### config.mk
export PLATFORM = asap7
export DESIGN_NAME = systolic_ctrl
export DESIGN_NICKNAME = d
export VERILOG_FILES = /design/src/rtl/systolic_ctrl.sv
export SDC_FILE = /design/constraint.sdc
export NUM_CORES = 1
export LEC_CHECK = 0
export BUFFER_PORTS_ARGS = -buffer_cell BUFx2_ASAP7_75t_R
export CORE_UTILIZATION = 40
export CORNER = TC
export CTS_CLUSTER_DIAMETER = 30
export CTS_CLUSTER_SIZE = 20
export DETAILED_ROUTE_END_ITERATION = 16
export SETUP_SLACK_MARGIN = 10.0
export SLEW_MARGIN = 30
export SYNTH_ARGS = -nofsm -noshare
export SYNTH_HDL_FRONTEND = slang
export SYNTH_SLANG_ARGS = --single-unit
export TNS_END_PERCENT = 50
### constraint.sdc
# times in ps, capacitances in fF
create_clock -name clk -period 324 [get_ports clk]
set_input_delay 81 -clock clk [delete_from_list [all_inputs] [get_ports clk]]
set_output_delay 81 -clock clk [all_outputs]
set_load 5 [all_outputs]
### src/rtl/systolic_ctrl.sv
// systolic_ctrl: sequencer for a 3x3 weight-stationary systolic array.
//   Loads 9 weights from the weight buffer into shadow registers, pulses the
//   array weight latch, then streams activation vectors into the west row
//   inputs with a one-cycle skew per row. Bottom-row south outputs are
//   de-skewed and emitted as one {y2,y1,y0} result vector per input vector.
//
// Ports:
//   clk, rst                 clock / asynchronous active-low reset
//   start, num_vec           run request + vector count (sampled in IDLE)
//   busy, done               run status / one-cycle end-of-run pulse
//   w_rd_en/addr/data        weight buffer read port (1-cycle read latency)
//   act_rd_en/addr/data      activation buffer read port (1-cycle latency)
//   weight_en, weight_bus    array weight latch strobe and shadow weights
//   compute                  array compute enable
//   west0/3/6                skewed row inputs
//   south6/7/8               bottom-row array outputs
//   res_valid, res_data      de-skewed result vectors (no backpressure)
//
// Build option: SYS_CTRL_WEIGHT_REUSE_EN adds input reuse_w; a run started
// with reuse_w=1 skips weight loading and keeps the array's current weights.
module systolic_ctrl #(
  parameter int DATA_W  = 16,
  parameter int VEC_AW  = 4,
  parameter int OUT_LAT = 3
) (
  input  logic                clk,
  input  logic                rst,
  input  logic                start,
  input  logic [VEC_AW-1:0]   num_vec,
`ifdef SYS_CTRL_WEIGHT_REUSE_EN
  input  logic                reuse_w,
`endif
  output logic                busy,
  output logic                done,
  output logic                w_rd_en,
  output logic [3:0]          w_rd_addr,
  input  logic [DATA_W-1:0]   w_rd_data,
  output logic                act_rd_en,
  output logic [VEC_AW-1:0]   act_rd_addr,
  input  logic [3*DATA_W-1:0] act_rd_data,
  output logic                weight_en,
  output logic [9*DATA_W-1:0] weight_bus,
  output logic                compute,
  output logic [DATA_W-1:0]   west0,
  output logic [DATA_W-1:0]   west3,
  output logic [DATA_W-1:0]   west6,
  input  logic [DATA_W-1:0]   south6,
  input  logic [DATA_W-1:0]   south7,
  input  logic [DATA_W-1:0]   south8,
  output logic                res_valid,
  output logic [3*DATA_W-1:0] res_data
);

  // Column 2 is sampled last, OUT_LAT+2 cycles after its vector's x0 hits west0.
  localparam int STAGES = OUT_LAT + 2;

  typedef enum logic [2:0] {IDLE, LOAD_W, WLATCH, FEED, DRAIN, DONE} state_t;

  state_t                   state;
  logic [VEC_AW-1:0]        last_idx;
  logic                     reuse;
  logic                     w_vld_d;
  logic [3:0]               w_idx_d;
  logic [8:0][DATA_W-1:0]   shadow;
  logic [STAGES:0]          vld_pipe;   // [k]: activation word valid k cycles ago
  logic [DATA_W-1:0]        x1_d, x2_d1, x2_d2;
  logic [DATA_W-1:0]        s6_d1, s6_d2, s7_d1;

`ifdef SYS_CTRL_WEIGHT_REUSE_EN
  assign reuse = reuse_w;
`else
  assign reuse = 1'b0;
`endif

  assign weight_bus = shadow;

  // Row 0 is unskewed, so the read data feeds west0 in the cycle it arrives.
  assign west0 = vld_pipe[0] ? act_rd_data[DATA_W-1:0] : '0;
  assign west3 = x1_d;
  assign west6 = x2_d2;

  always_ff @(posedge clk or negedge rst) begin
    if (!rst) begin
      state       <= IDLE;
      busy        <= 1'b0;
      done        <= 1'b0;
      w_rd_en     <= 1'b0;
      w_rd_addr   <= '0;
      act_rd_en   <= 1'b0;
      act_rd_addr <= '0;
      weight_en   <= 1'b0;
      compute     <= 1'b0;
      last_idx    <= '0;
    end else begin
      done      <= 1'b0;
      weight_en <= 1'b0;
      unique case (state)
        IDLE: if (start) begin
          busy     <= 1'b1;
          last_idx <= num_vec - VEC_AW'(1);
          if (num_vec == '0) begin
            state <= DONE;
            done  <= 1'b1;
          end else if (reuse) begin
            state       <= FEED;
            act_rd_en   <= 1'b1;
            act_rd_addr <= '0;
            compute     <= 1'b1;
          end else begin
            state     <= LOAD_W;
            w_rd_en   <= 1'b1;
            w_rd_addr <= '0;
          end
        end
        // Nine read cycles, then one idle cycle while word 8 lands.
        LOAD_W: begin
          if (!w_rd_en) begin
            state     <= WLATCH;
            weight_en <= 1'b1;
          end else if (w_rd_addr == 4'd8) begin
            w_rd_en <= 1'b0;
          end else begin
            w_rd_addr <= w_rd_addr + 4'd1;
          end
        end
        WLATCH: begin
          state       <= FEED;
          act_rd_en   <= 1'b1;
          act_rd_addr <= '0;
          compute     <= 1'b1;
        end
        FEED: begin
          if (act_rd_addr == last_idx) begin
            act_rd_en <= 1'b0;
            state     <= DRAIN;
          end else begin
            act_rd_addr <= act_rd_addr + VEC_AW'(1);
          end
        end
        // Leave once the final result is on the output and nothing is in flight.
        DRAIN: if (res_valid && vld_pipe == '0) begin
          state   <= DONE;
          done    <= 1'b1;
          compute <= 1'b0;
        end
        DONE: begin
          state <= IDLE;
          busy  <= 1'b0;
        end
        default: state <= IDLE;
      endcase
    end
  end

  always_ff @(posedge clk or negedge rst) begin
    if (!rst) begin
      w_vld_d   <= 1'b0;
      w_idx_d   <= '0;
      shadow    <= '0;
      vld_pipe  <= '0;
      x1_d      <= '0;
      x2_d1     <= '0;
      x2_d2     <= '0;
      s6_d1     <= '0;
      s6_d2     <= '0;
      s7_d1     <= '0;
      res_valid <= 1'b0;
      res_data  <= '0;
    end else begin
      // Read data returns a cycle after the strobe; capture with delayed index.
      w_vld_d <= w_rd_en;
      w_idx_d <= w_rd_addr;
      if (w_vld_d) shadow[w_idx_d] <= w_rd_data;

      vld_pipe <= {vld_pipe[STAGES-1:0], act_rd_en};

      // Input skew: row 1 one cycle late, row 2 two cycles late.
      x1_d  <= vld_pipe[0] ? act_rd_data[DATA_W +: DATA_W]   : '0;
      x2_d1 <= vld_pipe[0] ? act_rd_data[2*DATA_W +: DATA_W] : '0;
      x2_d2 <= x2_d1;

      // Output de-skew: column c emerges c cycles after column 0.
      s6_d1 <= south6;
      s6_d2 <= s6_d1;
      s7_d1 <= south7;

      res_valid <= vld_pipe[STAGES];
      res_data  <= vld_pipe[STAGES] ? {south8, s7_d1, s6_d2} : '0;
    end
  end

endmodule
### asap7_excerpts/config.mk
# Excerpt of asap7/config.mk
# The design's config.mk overrides what is set with ?=.
export DONT_USE_CELLS          = *x1p*_ASAP7* *xp*_ASAP7*
export DONT_USE_CELLS          += SDF* ICG*
export IO_PLACER_H             ?= M4
export IO_PLACER_V             ?= M5
export MIN_ROUTING_LAYER       ?= M2
export MIN_CLK_ROUTING_LAYER   ?= M4
export MAX_ROUTING_LAYER       ?= M7
### asap7_excerpts/tech.lef
# Excerpt of asap7/lef/asap7_tech_1x_201209.lef
LAYER M2
  TYPE ROUTING ;
  DIRECTION HORIZONTAL ;
  WIDTH 0.018 ;
  PITCH 0.045 0.036 ;
END M2
LAYER M3
  TYPE ROUTING ;
  DIRECTION VERTICAL ;
  PITCH 0.036 ;
  WIDTH 0.018 ;
END M3
LAYER M4
  TYPE ROUTING ;
  DIRECTION HORIZONTAL ;
  PITCH 0.048 ;
  WIDTH 0.024 ;
END M4
LAYER M5
  TYPE ROUTING ;
  DIRECTION VERTICAL ;
  PITCH 0.048 ;
  WIDTH 0.024 ;
END M5
LAYER M6
  TYPE ROUTING ;
  DIRECTION HORIZONTAL ;
  PITCH 0.064 ;
  WIDTH 0.032 ;
END M6
LAYER M7
  TYPE ROUTING ;
  DIRECTION VERTICAL ;
  PITCH 0.064 ;
  WIDTH 0.032 ;
  TYPE ROUTING ;
  DIRECTION VERTICAL ;
END M7
# Excerpt of asap7/lef/asap7sc7p5t_28_R_1x_220121a.lef
SITE asap7sc7p5t
  CLASS CORE ;
  SIZE 0.054 BY 0.270 ;
END asap7sc7p5t
### asap7_excerpts/setRC.tcl
# Excerpt of asap7/setRC.tcl
# Resistance in kohm and capacitance in fF, per um of wire. Final timing uses extracted values instead.
set_layer_rc -layer M2 -resistance 4.62311E-02 -capacitance 1.84542E-01
set_layer_rc -layer M3 -resistance 3.63251E-02 -capacitance 1.53955E-01
set_layer_rc -layer M4 -resistance 2.03083E-02 -capacitance 1.89434E-01
set_layer_rc -layer M5 -resistance 1.93005E-02 -capacitance 1.71593E-01
set_layer_rc -layer M6 -resistance 1.18619E-02 -capacitance 1.76146E-01
set_layer_rc -layer M7 -resistance 1.25311E-02 -capacitance 1.47030E-01
set_wire_rc -signal -resistance 3.23151E-02 -capacitance 1.73323E-01
set_wire_rc -clock -resistance 5.13971E-02 -capacitance 1.44549E-01
### asap7_excerpts/cells.lib
/* Parts of the Liberty data used for synthesis and timing (excerpt, values as in the source).
   Cells: for some kinds of gate, the type with the most instances after synthesis of run 1. It also
   covers part of the worst setup path after synthesis of run 1. Delay tables are given for some
   arcs of that path, cut to the rows and columns near its slews and loads. Where several tables fit
   an arc's edges, the slowest sets its delay; tables that set no delay on this path are left out.
   Units and nominal conditions, the same in each file, are given once. Everything else is left out.
   */
/* asap7/lib/NLDM/asap7sc7p5t_INVBUF_RVT_TT_nldm_220122.lib.gz */
library (asap7sc7p5t_INVBUF_RVT_TT_nldm_211120) {
  delay_model : table_lookup;
  capacitive_load_unit (1,ff);
  leakage_power_unit : "1pW";
  time_unit : "1ps";
  voltage_unit : "1V";
  nom_temperature : 25;
  nom_voltage : 0.7;
  operating_conditions (PVT_0P7V_25C) {
    process : 1;
    temperature : 25;
    voltage : 0.7;
  }
  lu_table_template (delay_template_7x7_x1) {
    variable_1 : input_net_transition;
    variable_2 : total_output_net_capacitance;
  }
  cell (INVx1_ASAP7_75t_R) {
    area : 0.04374;
    leakage_power () {
      value : 51.1588;
    }
    pin (Y) {
      direction : output;
      function : "!A";
    }
    pin (A) {
      direction : input;
      capacitance : 0.619928;
      rise_capacitance : 0.619928;
      fall_capacitance : 0.619647;
    }
  }
  cell (INVx2_ASAP7_75t_R) {
    area : 0.05832;
    pin (Y) {
      direction : output;
      function : "!A";
      timing () {
        related_pin : "A";
        timing_sense : negative_unate;
        timing_type : combinational;
        cell_fall (delay_template_7x7_x1) {
          index_1 ("20, 40, 80, 160");
          index_2 ("1.44, 2.88");
          values ( \
            "9.59509, 12.9774", \
            "12.5998, 17.2747", \
            "16.4394, 22.9061", \
            "21.1929, 30.1373" \
          );
        }
      }
    }
    pin (A) {
      direction : input;
      capacitance : 1.19281;
      rise_capacitance : 1.19281;
      fall_capacitance : 1.19161;
    }
  }
}
/* asap7/lib/NLDM/asap7sc7p5t_OA_RVT_TT_nldm_211120.lib.gz */
library (asap7sc7p5t_OA_RVT_TT_nldm_211120) {
  cell (OA21x2_ASAP7_75t_R) {
    area : 0.10206;
    leakage_power () {
      value : 177.822;
    }
    pin (Y) {
      direction : output;
      function : "(A1 * B) + (A2 * B)";
    }
    pin (A1) {
      direction : input;
      capacitance : 0.554684;
      rise_capacitance : 0.547145;
      fall_capacitance : 0.554684;
    }
    pin (A2) {
      direction : input;
      capacitance : 0.584891;
      rise_capacitance : 0.583924;
      fall_capacitance : 0.584891;
    }
    pin (B) {
      direction : input;
      capacitance : 0.572654;
      rise_capacitance : 0.572654;
      fall_capacitance : 0.565111;
    }
  }
}
/* asap7/lib/NLDM/asap7sc7p5t_SEQ_RVT_TT_nldm_220123.lib */
library (asap7sc7p5t_SEQ_RVT_TT_nldm_220123) {
  lu_table_template (delay_template_7x7) {
    variable_1 : input_net_transition;
    variable_2 : total_output_net_capacitance;
  }
  cell (DFFASRHQNx1_ASAP7_75t_R) {
    area : 0.37908;
    leakage_power () {
      value : 288.555;
    }
    pin (QN) {
      direction : output;
      function : "IQN";
      timing () {
        related_pin : "CLK";
        timing_sense : non_unate;
        timing_type : rising_edge;
        cell_rise (delay_template_7x7) {
          index_1 ("5, 10");
          index_2 ("5.76, 11.52");
          values ( \
            "79.1087, 103.387", \
            "80.8384, 105.117" \
          );
        }
      }
    }
    pin (CLK) {
      direction : input;
      capacitance : 0.462899;
      rise_capacitance : 0.462899;
      fall_capacitance : 0.461096;
    }
    pin (D) {
      direction : input;
      capacitance : 0.561679;
      rise_capacitance : 0.561679;
      fall_capacitance : 0.558755;
    }
    pin (RESETN) {
      direction : input;
      capacitance : 0.73979;
      rise_capacitance : 0.73979;
      fall_capacitance : 0.737324;
    }
    pin (SETN) {
      direction : input;
      capacitance : 1.07945;
      rise_capacitance : 1.07724;
      fall_capacitance : 1.07945;
    }
    ff (IQN,IQNN) {
      clear : "!SETN";
      clocked_on : "CLK";
      next_state : "!D";
      preset : "!RESETN";
    }
  }
}
/* asap7/lib/NLDM/asap7sc7p5t_SIMPLE_RVT_TT_nldm_211120.lib.gz */
library (asap7sc7p5t_SIMPLE_RVT_TT_nldm_211120) {
  lu_table_template (delay_template_7x7_x1) {
    variable_1 : input_net_transition;
    variable_2 : total_output_net_capacitance;
  }
  cell (AND2x2_ASAP7_75t_R) {
    area : 0.08748;
    pin (Y) {
      direction : output;
      function : "(A * B)";
      timing () {
        related_pin : "B";
        timing_sense : positive_unate;
        timing_type : combinational;
        cell_rise (delay_template_7x7_x1) {
          index_1 ("10, 20, 40, 80");
          index_2 ("1.44, 2.88");
          values ( \
            "21.042, 24.6474", \
            "24.0901, 27.6689", \
            "29.1856, 32.8519", \
            "35.9253, 39.6315" \
          );
        }
      }
    }
    pin (A) {
      direction : input;
      capacitance : 0.483326;
      rise_capacitance : 0.483326;
      fall_capacitance : 0.470103;
    }
    pin (B) {
      direction : input;
      capacitance : 0.526322;
      rise_capacitance : 0.526025;
      fall_capacitance : 0.526322;
    }
  }
  cell (NAND2x1_ASAP7_75t_R) {
    area : 0.08748;
    leakage_power () {
      value : 91.2355;
    }
    pin (Y) {
      direction : output;
      function : "(!A) + (!B)";
    }
    pin (A) {
      direction : input;
      capacitance : 0.990183;
      rise_capacitance : 0.990183;
      fall_capacitance : 0.953971;
    }
    pin (B) {
      direction : input;
      capacitance : 0.990331;
      rise_capacitance : 0.988843;
      fall_capacitance : 0.990331;
    }
  }
  cell (OR3x1_ASAP7_75t_R) {
    area : 0.08748;
    pin (Y) {
      direction : output;
      function : "(A) + (B) + (C)";
      timing () {
        related_pin : "A";
        timing_sense : positive_unate;
        timing_type : combinational;
        cell_fall (delay_template_7x7_x1) {
          index_1 ("10, 20, 40");
          index_2 ("2.88, 5.76");
          values ( \
            "36.3023, 46.604", \
            "39.1567, 49.4658", \
            "44.7739, 55.0552" \
          );
        }
      }
    }
    pin (A) {
      direction : input;
      capacitance : 0.591509;
      rise_capacitance : 0.591509;
      fall_capacitance : 0.589412;
    }
    pin (B) {
      direction : input;
      capacitance : 0.553062;
      rise_capacitance : 0.541743;
      fall_capacitance : 0.553062;
    }
    pin (C) {
      direction : input;
      capacitance : 0.553348;
      rise_capacitance : 0.540973;
      fall_capacitance : 0.553348;
    }
  }
  cell (OR5x1_ASAP7_75t_R) {
    area : 0.11664;
    pin (Y) {
      direction : output;
      function : "(A) + (B) + (C) + (D) + (E)";
      timing () {
        related_pin : "E";
        timing_sense : positive_unate;
        timing_type : combinational;
        cell_fall (delay_template_7x7_x1) {
          index_1 ("20, 40");
          index_2 ("0.72, 1.44, 2.88");
          values ( \
            "48.4148, 52.9409, 60.2208", \
            "51.6454, 56.1852, 63.4548" \
          );
        }
      }
    }
    pin (A) {
      direction : input;
      capacitance : 0.516661;
      rise_capacitance : 0.516661;
      fall_capacitance : 0.515297;
    }
    pin (B) {
      direction : input;
      capacitance : 0.469667;
      rise_capacitance : 0.458156;
      fall_capacitance : 0.469667;
    }
    pin (C) {
      direction : input;
      capacitance : 0.468006;
      rise_capacitance : 0.456165;
      fall_capacitance : 0.468006;
    }
    pin (D) {
      direction : input;
      capacitance : 0.468636;
      rise_capacitance : 0.457041;
      fall_capacitance : 0.468636;
    }
    pin (E) {
      direction : input;
      capacitance : 0.505944;
      rise_capacitance : 0.493509;
      fall_capacitance : 0.505944;
    }
  }
  cell (XNOR2x1_ASAP7_75t_R) {
    area : 0.17496;
    pin (Y) {
      direction : output;
      function : "(A * B) + (!A * !B)";
      timing () {
        related_pin : "B";
        timing_sense : negative_unate;
        timing_type : combinational;
        when : "!A";
        cell_rise (delay_template_7x7_x1) {
          index_1 ("10, 20, 40");
          index_2 ("0.72, 1.44");
          values ( \
            "11.5028, 14.4283", \
            "13.9732, 17.0987", \
            "17.5456, 21.2578" \
          );
        }
      }
    }
    pin (A) {
      direction : input;
      capacitance : 1.51956;
      rise_capacitance : 1.48636;
      fall_capacitance : 1.51956;
    }
    pin (B) {
      direction : input;
      capacitance : 1.51635;
      rise_capacitance : 1.50544;
      fall_capacitance : 1.51635;
    }
  }
}
=== After elaboration in Yosys (flattened, before gate mapping) ===
Cells that the tools add are included.

* Word-level logic and storage cells: 104
* Register bits: 321

* Muxes and demuxes: 37
* Add/sub/neg operators: 3
* Equality and inequality tests: 15
* Reductions and logical operators: 17
* $lt $le $gt $ge: 2

{| class="wikitable"
|+ Operators with widths
! kind !! count
|-
| bitwise mux 144 bit || 1
|-
| demux 16 bit (select 4 bit) || 1
|-
| two-way mux 16 bit || 4
|-
| two-way mux 48 bit || 1
|-
| two-way mux 4 bit || 5
|-
| inequality test 2 bit (second input constant) || 8
|-
| case mux 4 bit (2 select lines) || 2
|-
| two-way mux 3 bit || 5
|-
| case mux 3 bit (5 select lines) || 1
|-
| two-way mux 1 bit || 12
|-
| case mux 1 bit (2 select lines) || 5
|-
| AND reduction 2 bit || 5
|-
| adder 4 x 1 -> 4 bit (second input constant) || 2
|-
| nonzero test 2 bit || 4
|-
| == test 3 x 2 -> 1 bit (second input constant) || 2
|-
| == test 3 bit (second input constant) || 2
|-
| logical NOT 6 bit || 1
|-
| less-than comparator 4 x 5 -> 1 bit (second input constant) || 1
|-
| AND reduction 5 bit || 1
|-
| == test 4 bit || 1
|-
| == test 4 bit (second input constant) || 1
|-
| >= comparator 4 x 1 -> 1 bit (second input constant) || 1
|-
| logical NOT 4 bit || 1
|-
| AND reduction 4 bit || 1
|-
| other kinds (5) || 6
|}

=== Depth between registers and ports, before layout ===
Gate-level depths: netlist of run 1.

* Word-level depth: 5
* Mapped depth: 7

=== Worst setup path after synthesis of run 1 ===
No wires, ideal clock.

* Path type: register -> register
* From: register state[2]
* To: register act_rd_addr[3]
* Arrival: 237.4 ps
* Path buffers: 0
* Setup time: 18.8 ps
* Data required time: 305.2 ps
* Clock period less this slack: 256.3 ps
* Cell stages (with the launch flop): 6
* Setup slack: 67.7 ps
* Path through: DFFASRHQNx1 INVx2 OR3x1 OR5x1 XNOR2x1 AND2x2

* Cells in the longest elaborated chain, start to end: 3
* Elaborated cells on any way between the ends: 6
* Classes of those cells: eq/ne (3); mux (1); reduce/logical (2)

{| class="wikitable"
|+ Ends and longest elaborated chain
! element !! RTL line !! text
|-
| start: declaration || 59 || <nowiki>state_t state;</nowiki>
|-
| start signal: assignment || 84 || <nowiki>state <= IDLE;</nowiki>
|-
| start signal: assignment || 102 || <nowiki>state <= DONE;</nowiki>
|-
| start signal: assignment || 105 || <nowiki>state <= FEED;</nowiki>
|-
| == test 3 x 2 -> 1 bit || 97 || <nowiki>unique case (state)</nowiki>
|-
| inequality test 2 bit (no source line) / nonzero test 2 bit (equally long branches) || -- ||
|-
| AND reduction 2 bit (no source line) || -- ||
|-
| end signal: assignment || 137 || <nowiki>act_rd_addr <= act_rd_addr + VEC_AW'(1);</nowiki>
|-
| end: declaration || 39 || <nowiki>output logic [VEC_AW-1:0] act_rd_addr,</nowiki>
|}

Several ways; a longest one is shown, not always the timed one.
A chain may end at the register's enable or synchronous reset.

=== Final worst setup path of run 1 ===
* From: register vld_pipe[0]
* To: output port west0[5]

* Cells in the longest elaborated chain, start to end: 1

{| class="wikitable"
|+ Ends and longest elaborated chain
! element !! RTL line !! text
|-
| start: declaration || 65 || <nowiki>logic [STAGES:0] vld_pipe;</nowiki>
|-
| start signal: assignment || 175 || <nowiki>vld_pipe <= {vld_pipe[STAGES-1:0], act_rd_en};</nowiki>
|-
| two-way mux 16 bit || 78 || <nowiki>assign west0 = vld_pipe[0] ? act_rd_data[DATA_W-1:0] : '0;</nowiki>
|-
| end: declaration || 44 || <nowiki>output logic [DATA_W-1:0] west0,</nowiki>
|}

No other way between the ends.

=== The excerpt's cells in the synthesized netlist of run 1 ===
{| class="wikitable"
|+ Cells by type
! library cell !! count !! area (um2)
|-
| DFFASRHQNx1 || 321 || 121.685
|-
| INVx1 || 283 || 12.378
|-
| NAND2x1 || 120 || 10.498
|-
| OA21x2 || 117 || 11.941
|-
| AND2x2 || 69 || 6.036
|-
| OR3x1 || 13 || 1.137
|-
| INVx2 || 3 || 0.175
|-
| OR5x1 || 2 || 0.233
|-
| XNOR2x1 || 1 || 0.175
|-
| other types (21) || 214 || 19.216
|-
| all cells || 1143 || 183.475
|}

=== Cell delays on the worst setup path before layout of run 1 ===
No wires, ideal clock.

* Path type: register -> register
* Clock arrival at the launching flip-flop: 0.0 ps

{| class="wikitable"
|+ Arcs
! library cell !! arc !! edges !! slew at the input (ps) !! fanout !! load (fF) !! arc delay (ps)
|-
| DFFASRHQNx1 || CLK->QN || rise->rise || 0.0 || 7 || 6.25 || 79.5
|-
| INVx2 || A->Y || rise->fall || 67.3 || 3 || 1.77 || 16.6
|-
| OR3x1 || A->Y || fall->fall || 19.2 || 6 || 4.81 || 45.8
|-
| OR5x1 || E->Y || fall->fall || 38.4 || 2 || 2.06 || 59.0
|-
| XNOR2x1 || B->Y || fall->rise || 26.0 || 1 || 0.53 || 14.2
|-
| AND2x2 || B->Y || rise->rise || 21.9 || 1 || 0.56 || 22.4
|}

* Arrival: 237.4 ps
* Data required time: 305.2 ps
* Setup slack: 67.7 ps

==> results of run 1 <==
-- through the flow --
stage,total power [W],cell area (um2)
after CTS,0.005323,239.3
after global routing,0.005478,239.7
final,0.005291,239.7
after detailed placement,0.004428,227.2
after floorplan,0.003801,197.5
after global placement,0.004412,227.2
-- registers in the layout, summed over array words and instances, names as in the netlist, 6 cells and up --
register and cells:
weight_bus 144, res_data 48, s6_d1 16, s6_d2 16
s7_d1 16, west3 16, west6 16, x2_d1 16
vld_pipe 6
-- power by group through the flow --
stage                     clock [W]  sequential, W  combinational, W
after floorplan                   0        0.00194           0.00186
after global placement            0        0.00198           0.00243
after detailed placement          0        0.00199           0.00244
after CTS                  0.000822        0.00196           0.00254
after global routing       0.000854        0.00199           0.00264
final                      0.000807        0.00196           0.00252
-- logic make-up (layout without fill, tap and decap cells) --
family / count (synthesis) / count (layout) / synth area share
flops: 321 / 321 / 0.6632
compound gates: 175 / 175 / 0.09528
simple gates: 297 / 297 / 0.1437
xor+xnor: 6 / 6 / 0.005324
other cells: 1 / 321 / 0.0002384
buf+inv: 343 / 747 / 0.09226
-- Yosys cell counts --
cell type    number
AND2x2           69
AOI21x1           3
OAI21x1           6
OR3x1            13
NAND2x2           2
OA211x2           1
AO32x1            1
AND3x1            7
NAND2x1         120
XNOR2x2           5
BUFx4f            1
AO221x1           1
BUFx2            47
OR4x1             4
AO21x1           45
OR2x2             2
AND4x1            6
OR5x1             2
TIEHIx1           1
AOI211x1          1
NOR2x2            1
NOR2x1           71
BUFx3             7
OA21x2          117
INVx3             1
BUFx6f            1
INVx2             3
INVx1           283
XNOR2x1           1
DFFASRHQNx1     321
-- worst reg2reg max path, stage by stage, from the launching register on --
cell	delay, ps
DFFASRHQNx1	75
NAND2x1	25
OR4x1	42
BUFx3	44
NAND2x1	48
OA21x2	25
-- area by class of cell --
cell class                 count  area share
timing repair buffer         437      0.1423
tap                          158     0.01922
multi-input combinational    478      0.1909
clock buffer                  21     0.02524
inverter                     287     0.05286
clock inverter                 2    0.003285
sequential                   321      0.5077
tie                          321     0.05858
-- how the worst max path moves through the flow --
| stage | from | slack, ps | depth (start not counted) | endpoint |
|---|---|---|---|---|
| after floorplan | state[2] | 68 | 5 | act_rd_addr[3] |
| after global placement | num_vec[0] | 38 | 6 | w_rd_addr[2] |
| after detailed placement | num_vec[0] | 38 | 6 | w_rd_addr[2] |
| after CTS | vld_pipe[0] | -9 | 4 | west0[10] |
| after global routing | vld_pipe[0] | -15 | 4 | west0[4] |
| final | vld_pipe[0] | -5 | 4 | west0[5] |
-- per-layer routing --
layer  vias up  global-route usage
M1        4434                   -
M2        6587              0.1971
M3         750              0.1768
M4         174             0.04810
M5           2             0.02196
M6           0                   0
M7           -                   0
-- layout by cell type, fill, tap and decap left out, types with 6 or more instances in the layout --
| cell | n |
|---|---|
| OA21x2 | 117 |
| OR3x1 | 13 |
| INVx2 | 6 |
| AND2x2 | 53 |
| BUFx16f | 17 |
| AO21x1 | 45 |
| INVx1 | 280 |
| BUFx2 | 391 |
| NAND2x1 | 120 |
| TIEHIx1 | 321 |
| AND2x4 | 16 |
| BUFx6f | 22 |
| AND3x1 | 7 |
| AND4x1 | 6 |
| NOR2x1 | 71 |
| BUFx3 | 22 |
| OAI21x1 | 6 |
| DFFASRHQNx1 | 321 |
-- what timing repair did --
item | 4_1_cts | 5_1_grt
setup buffers | 2 | 0
pin swaps | 16 | 0
hold buffers | 33 | 4
setup endpoints to repair | 19 | 19
gates cloned | 3 | 0
gates resized for setup | 75 | 4
hold endpoints to repair | 39 | 4
==> flow_summary.ini, run 1 <==
[status]
outcome = finished, violations left
violations = negative setup slack

[drt]
m2_length_mm = 1.472
wl_m4_um = 563
first_pass_iters = 4
drt_iter0_markers = 300
drcViolationCount = 0
drt.antenna.violating_nets = 0
vias_per_cell = 5.900
routedWlPerCell_um = 2.041
dr_wl_m3_mm = 1.937
wl_mm = 4.133
highest_layer = M6
route.vias.total = 11950

[setup_path]
r2r_start = w_idx_d[1]
worst_ep_required_time_ps = 243
cp_max_fo = 7
crit_slowest_cell = DFFASRHQNx1
r2r_slack_ps = 43
crit_type = reg2out
end_kind = output pin
start_kind = flop
crit_family = buffers and inverters
ff2ff_path_depth = 5
critPathMaxStageDelay_ps = 65
cp_data_arrival_time_ps = 248
path_buf_inv = 3
crit_chain = INVx2 > BUFx12f > AND2x4 > BUFx6f
regToRegEndpoint = weight_bus[137]

[finish]
multi_input_area_um2 = 45.75
area.growth.synth_to_final_pct = 30.64
stdcell_count = 2025
drive_gt1_frac = 0.3557
final_core_util = 0.5255
fillCellCount = 2352
seqCellArea_um2 = 121.7
final_nets = 1985
num_antenna_cells = 0

[floorplanning]
rows = 79
die_y_um = 23.42
fp.dieArea_um2 = 548.3
fp.dieW_um = 23.42
core_um2 = 456.1
initial_utilization = 0.4023
ioPinCount = 374

[clock_tree]
numCtsBuffers = 20
cts_tree = done
htreeDepth = 1
cts_num_sinks = 321
clk_latency_ps = 93
root_buffer = BUFx8
clk_pin_slew_worst_paths_ps = 19
clock_path_buffers = 3

[sta]
hold_violations = 0
setup_viol_count_final = 16
period_share = 1.016
slew_headroom = 0.4993
min_period_ps = 329.0
fmax_mhz = 3039
setup_tns_ps = -70.35
worst_slack_ps = -5.033
skew_ps = 11.17
rsz0062_at_grt = true
worst_pin_slew_ps = 160.2
maxSlewViolCount = 0
hold_ws_ps = 5.473

[place]
hpwl_mm = 3.077
place_ws_ps = 37.75
dp.cells = 1960
gp_congestion = 0.5998
port_buffers = 373

[power]
power_frac_comb = 0.477
ir_drop_uv = 12240
p_leak_nw = 152.2
switching_share = 0.4111
seqPwrFrac = 0.371
p_per_area_mw_per_mm2 = 22070
pwr-share-clk = 0.152
power.switching_w = 0.002175
p_int_w = 0.003116

[min_path]
holdPathEnd = x2_d1[1]
min_path_type = in2reg
hold_start = act_rd_data[33]
worstHoldPathCells = 2

[global_route]
grt_usage = 0.08977
grt_max_degree = 71
grt_pass1_vias = 11190
grt_pass1_wl_mm = 6.358
overflow = 0

[synthesis]
ys_seq_area_frac = 0.6632
synthTopCellsByArea = DFFASRHQNx1 66%, INVx1 6.7%, OA21x2 6.5%
syn_area_um2 = 183.5
syn-instance-count = 1143
synth_warnings = 1
syn_avg_cell_area_um2 = 0.1605
ys_ff_latch = 321
synth_top_area_frac = 0.6632
netlist-cell-type-count = 30
yosysTopAreaCell = DFFASRHQNx1

[job]
cap_violations = 0
Note: power is estimated with default switching activity, not from simulation.
==> inputs of run 2 (changes only) <==
--- a/config.mk
+++ b/config.mk
@@ -11,6 +11,8 @@
 export CTS_CLUSTER_DIAMETER = 30
 export CTS_CLUSTER_SIZE = 20
 export DETAILED_ROUTE_END_ITERATION = 16
+export HOLD_SLACK_MARGIN = 8.0
+export REMOVE_ABC_BUFFERS = 1
 export SETUP_SLACK_MARGIN = 10.0
 export SLEW_MARGIN = 30
 export SYNTH_ARGS = -nofsm -noshare
==> constraint.sdc (replaced) <==
# times in ps, capacitances in fF
create_clock -name clk -period 415 [get_ports clk]
set_input_delay 103.75 -clock clk [delete_from_list [all_inputs] [get_ports clk]]
set_output_delay 103.75 -clock clk [all_outputs]
set_load 5 [all_outputs]
==> flow_summary.ini, run 2 (same netlist as run 1, synthesis figures left out) <==
[job]
cap_violations = 0

[sta]
hold_violations = 0
maxSlewViolCount = 0
setup_tns_ps = 0
fmax_mhz = 2717
rsz0062_at_grt = false
period_share = 0.8869
skew_ps = 8.530
slew_headroom = 0.5725
hold_ws_ps = 13.95
worst_pin_slew_ps = 136.8
setup_viol_count_final = 0
min_period_ps = 368.1

[power]
power_w = 0.004081
power_frac_comb = 0.468
p_int_w = 0.002401
ir_drop_uv = 6904
seqPwrFrac = 0.376
p_leak_nw = 146.1
power.switching_w = 0.001680
p_per_area_mw_per_mm2 = 17360
switching_share = 0.4116
pwr-share-clk = 0.156

[finish]
area.growth.synth_to_final_pct = 28.12
stdcell_count = 1988
final_common_cell = BUFx2
drive_gt1_frac = 0.3415
num_antenna_cells = 0
mostFrequentLayoutCells = 379 x BUFx2, 321 x DFFASRHQNx1, 321 x TIEHIx1
final_nets = 1948
largest_register_ffs = 144

[floorplanning]
fp.dieArea_um2 = 548.3
initial_utilization = 0.4023
rows = 79
ioPinCount = 374
die_y_um = 23.42
fp.dieW_um = 23.42
core_um2 = 456.1

[setup_path]
cp_data_arrival_time_ps = 264
end_kind = output pin
cp_max_fo = 23
crit_chain = INVx2 > AND2x2 > BUFx2
crit_slowest_cell = DFFASRHQNx1
start_kind = flop
critPathMaxStageDelay_ps = 64
worst_ep_required_time_ps = 311
crit_type = reg2out

[global_route]
grt_pass1_vias = 11090
grt_usage = 0.08776
grt_pass1_wl_mm = 6.230
overflow = 0
grt_max_degree = 85

[drt]
routedWlPerCell_um = 2.036
route.vias.total = 11880
drt_iter0_markers = 253
wl_mm = 4.048
first_pass_iters = 4
drt.antenna.violating_nets = 0
drcViolationCount = 0
vias_per_cell = 5.976

[clock_tree]
clock_path_buffers = 3
htreeDepth = 1
root_buffer = BUFx8
clk_latency_ps = 90
numCtsBuffers = 20
cts_tree = done
cts_num_sinks = 321
clk_pin_slew_worst_paths_ps = 16
cts_setup_buffers = 0

[place]
dp.cells = 1958
gp_congestion = 0.5828
hpwl_mm = 3.002
port_buffers = 373

[min_path]
min_path_type = in2reg

[status]
outcome = complete, no violations
-- run 2: stage by stage --
stage / instance area (um2) / util / worst slack (ps)
floorplan: 193.2 / - / 68.45
global placement: 227.4 / 0.4986 / 107.4
detailed placement: 227.4 / 0.4986 / 103.5
CTS: 234.2 / 0.5134 / 10.95
global route: 235.1 / 0.5154 / 35.25
finish: 235.1 / 0.5154 / 46.93
-- run 2: final timing paths --
kind                                   end         from  cells after the start  slack, ps
max                               west0[4]  vld_pipe[0]                      3         47
min                              s6_d1[12]   south6[12]                      1         14
max reg2reg                 weight_bus[37]   w_idx_d[3]                      6        111
min reg2reg                       west6[3]     x2_d1[3]                      1         41
max in group asynchronous   weight_bus[73]          rst                      3        249
min in group asynchronous  weight_bus[142]          rst                      1         16
-- run 2: cell type report --
type | count | area [um2]
inverter | 287 | 12.64
tap | 158 | 4.607
multi-input combinational | 478 | 44.82
timing repair buffer | 400 | 30.50
fill | 2476 | 221.0
clock inverter | 1 | 0.4082
clock buffer | 22 | 6.371
sequential | 321 | 121.7
tie | 321 | 14.04
-- run 2: power by group through the flow --
| stage | logic [W] | clock network, W | registers [W] |
|---|---|---|---|
| finish | 0.00191 | 0.000638 | 0.00154 |
| global route | 0.00200 | 0.000675 | 0.00155 |
| CTS | 0.00193 | 0.000649 | 0.00154 |
| detailed placement | 0.00192 | 0 | 0.00155 |
| global placement | 0.00191 | 0 | 0.00155 |
| floorplan | 0.00139 | 0 | 0.00154 |
-- run 2: critical path: cells and delay by family (launching register included) --
family                 cells  cell delay, ps
buffers and inverters      2              69
flip-flops                 1              64
AND/OR/NAND/NOR            1              34
-- run 2: metal layers --
metal  track usage  routed length [um]  vias up
M2          0.1979                1477     6534
M6       0.0003345                   0        0
M5         0.02653                 189        0
M1               -                   -     4360
M4         0.05040                 581      207
M3          0.1622                1800      779
M7               0                   0        -
-- run 2: repair_timing --
action,in CTS,in global routing
hold buffers,0,6
endpoints found under the setup margin,0,16
gates resized for setup,0,1
hold endpoints to repair,0,6
==> inputs of run 3 (changes only) <==
--- a/config.mk
+++ b/config.mk
@@ -8,10 +8,10 @@
 export BUFFER_PORTS_ARGS = -buffer_cell BUFx2_ASAP7_75t_R
 export CORE_UTILIZATION = 40
 export CORNER = TC
-export CTS_CLUSTER_DIAMETER = 30
 export CTS_CLUSTER_SIZE = 20
 export DETAILED_ROUTE_END_ITERATION = 16
 export HOLD_SLACK_MARGIN = 8.0
+export RECOVER_POWER = 50
 export REMOVE_ABC_BUFFERS = 1
 export SETUP_SLACK_MARGIN = 10.0
 export SLEW_MARGIN = 30
==> flow_summary.ini, run 3 (same netlist as run 1, synthesis figures left out) <==
[clock_tree]
htreeDepth = 1
root_buffer = BUFx8
cts_num_sinks = 321
cts_tree = done
clock_path_buffers = 3
cts_setup_buffers = 0
numCtsBuffers = 20
clk_latency_ps = 89
clk_pin_slew_worst_paths_ps = 16

[setup_path]
start_kind = flop
cp_data_arrival_time_ps = 263
r2r_slack_ps = 112
r2r_start = w_idx_d[3]
end_kind = output pin
worst_ep_required_time_ps = 311
cp_max_fo = 23
regToRegEndpoint = weight_bus[43]
ff2ff_path_depth = 6
crit_type = reg2out

[drt]
drcViolationCount = 0
dr_wl_m3_mm = 1.809
route.vias.total = 11870
wl_m4_um = 575
drt_iter0_markers = 287
wl_mm = 4.050
first_pass_iters = 6
drt.antenna.violating_nets = 0
m2_length_mm = 1.468
routedWlPerCell_um = 2.040
vias_per_cell = 5.982

[sta]
worst_pin_slew_ps = 269.4
hold_ws_ps = 14.20
setup_viol_count_final = 0
skew_ps = 8.644
fmax_mhz = 2726
setup_tns_ps = 0
rsz0062_at_grt = false
period_share = 0.8838
hold_violations = 0
maxSlewViolCount = 0
min_period_ps = 366.8
slew_headroom = 0.1580

[status]
outcome = complete, no violations

[floorplanning]
ioPinCount = 374
rows = 79
die_y_um = 23.42
fp.dieArea_um2 = 548.3
core_um2 = 456.1
fp.dieW_um = 23.42
initial_utilization = 0.4023

[power]
ir_drop_uv = 6676
p_int_w = 0.002407
power.switching_w = 0.001677
pwr-share-clk = 0.158
seqPwrFrac = 0.376
p_leak_nw = 144.2
switching_share = 0.4107
power_frac_comb = 0.467
power_w = 0.004084
p_per_area_mw_per_mm2 = 17460

[global_route]
grt_usage = 0.08795
overflow = 0
grt_pass1_vias = 11060
grt_pass1_wl_mm = 6.240
grt_max_degree = 85

[finish]
largest_register_ffs = 144
area.growth.synth_to_final_pct = 27.45
final_common_cell = BUFx2
fillCellCount = 2481
mostFrequentLayoutCells = 387 x BUFx2, 321 x DFFASRHQNx1, 321 x TIEHIx1
final_nets = 1945
drive_gt1_frac = 0.3388
num_antenna_cells = 0

[min_path]
holdPathEnd = s7_d1[9]
worstHoldPathCells = 1
min_path_type = in2reg
hold_start = south7[9]

[place]
hpwl_mm = 3.002
gp_congestion = 0.5828
port_buffers = 373

[job]
cap_violations = 0
run 3: power groups by stage:
stage          logic, W  registers, W  clock network, W
6_report        0.00191       0.00153          0.000644
5_1_grt         0.00200       0.00155          0.000681
4_1_cts         0.00193       0.00154          0.000656
3_5_place_dp    0.00192       0.00155                 0
3_3_place_gp    0.00191       0.00155                 0
2_1_floorplan   0.00139       0.00154                 0
run 3: final cells by class:
| cell class | count | area [um2] | area share |
|---|---|---|---|
| inverters | 287 | 12.58 | 0.05381 |
| well taps | 158 | 4.607 | 0.01970 |
| multi-input cells | 478 | 44.82 | 0.1917 |
| repair buffers | 397 | 29.38 | 0.1256 |
| clock buffers | 22 | 6.503 | 0.02781 |
| tie cells | 321 | 14.04 | 0.06004 |
| clock inverters | 1 | 0.2187 | 0.0009353 |
| flip-flops and latches | 321 | 121.7 | 0.5204 |
run 3: critical path, stage by stage, from the launching register on:
cell and delay [ps]:
DFFASRHQNx1 64, INVx2 41, AND2x2 34, BUFx2 27
run 3: how the worst max path moves through the flow:
stage	start	end	slack, ps	depth (start not counted)
floorplan	vld_pipe[5]	res_data[32]	68	2
finish	vld_pipe[0]	west0[4]	48	3
global route	rst	weight_bus[73]	36	3
global placement	num_vec[0]	w_rd_addr[2]	107	6
CTS	vld_pipe[0]	west0[0]	11	3
detailed placement	num_vec[0]	w_rd_addr[2]	103	6
run 3: metal layers:
layer | track usage | up-vias | share of wire
M1 | - | 4354 | -
M2 | 0.1971 | 6528 | 0.36
M3 | 0.1627 | 792 | 0.45
M4 | 0.05089 | 200 | 0.14
M5 | 0.02740 | 0 | 0.048
M6 | 0.0003345 | 0 | 0
M7 | 0 | - | 0
run 3: through the flow:
step / cell area [um2] / util / std cells / setup WS [ps]
3_3_place_gp: 227.4 / 0.4986 / 1958 / 107.4
6_report: 233.8 / 0.5127 / 1985 / 48.22
4_1_cts: 234.1 / 0.5133 / 1981 / 11.37
5_1_grt: 233.8 / 0.5127 / 1985 / 35.87
2_1_floorplan: 193.2 / - / 1407 / 68.45
3_5_place_dp: 227.4 / 0.4986 / 1958 / 103.5
run 3: what timing repair did:
action                                  in CTS  in global routing
resized for setup                            0                  1
endpoints found under the setup margin       0                 16
hold buffers                                 0                  3
hold endpoints to repair                     0                  3
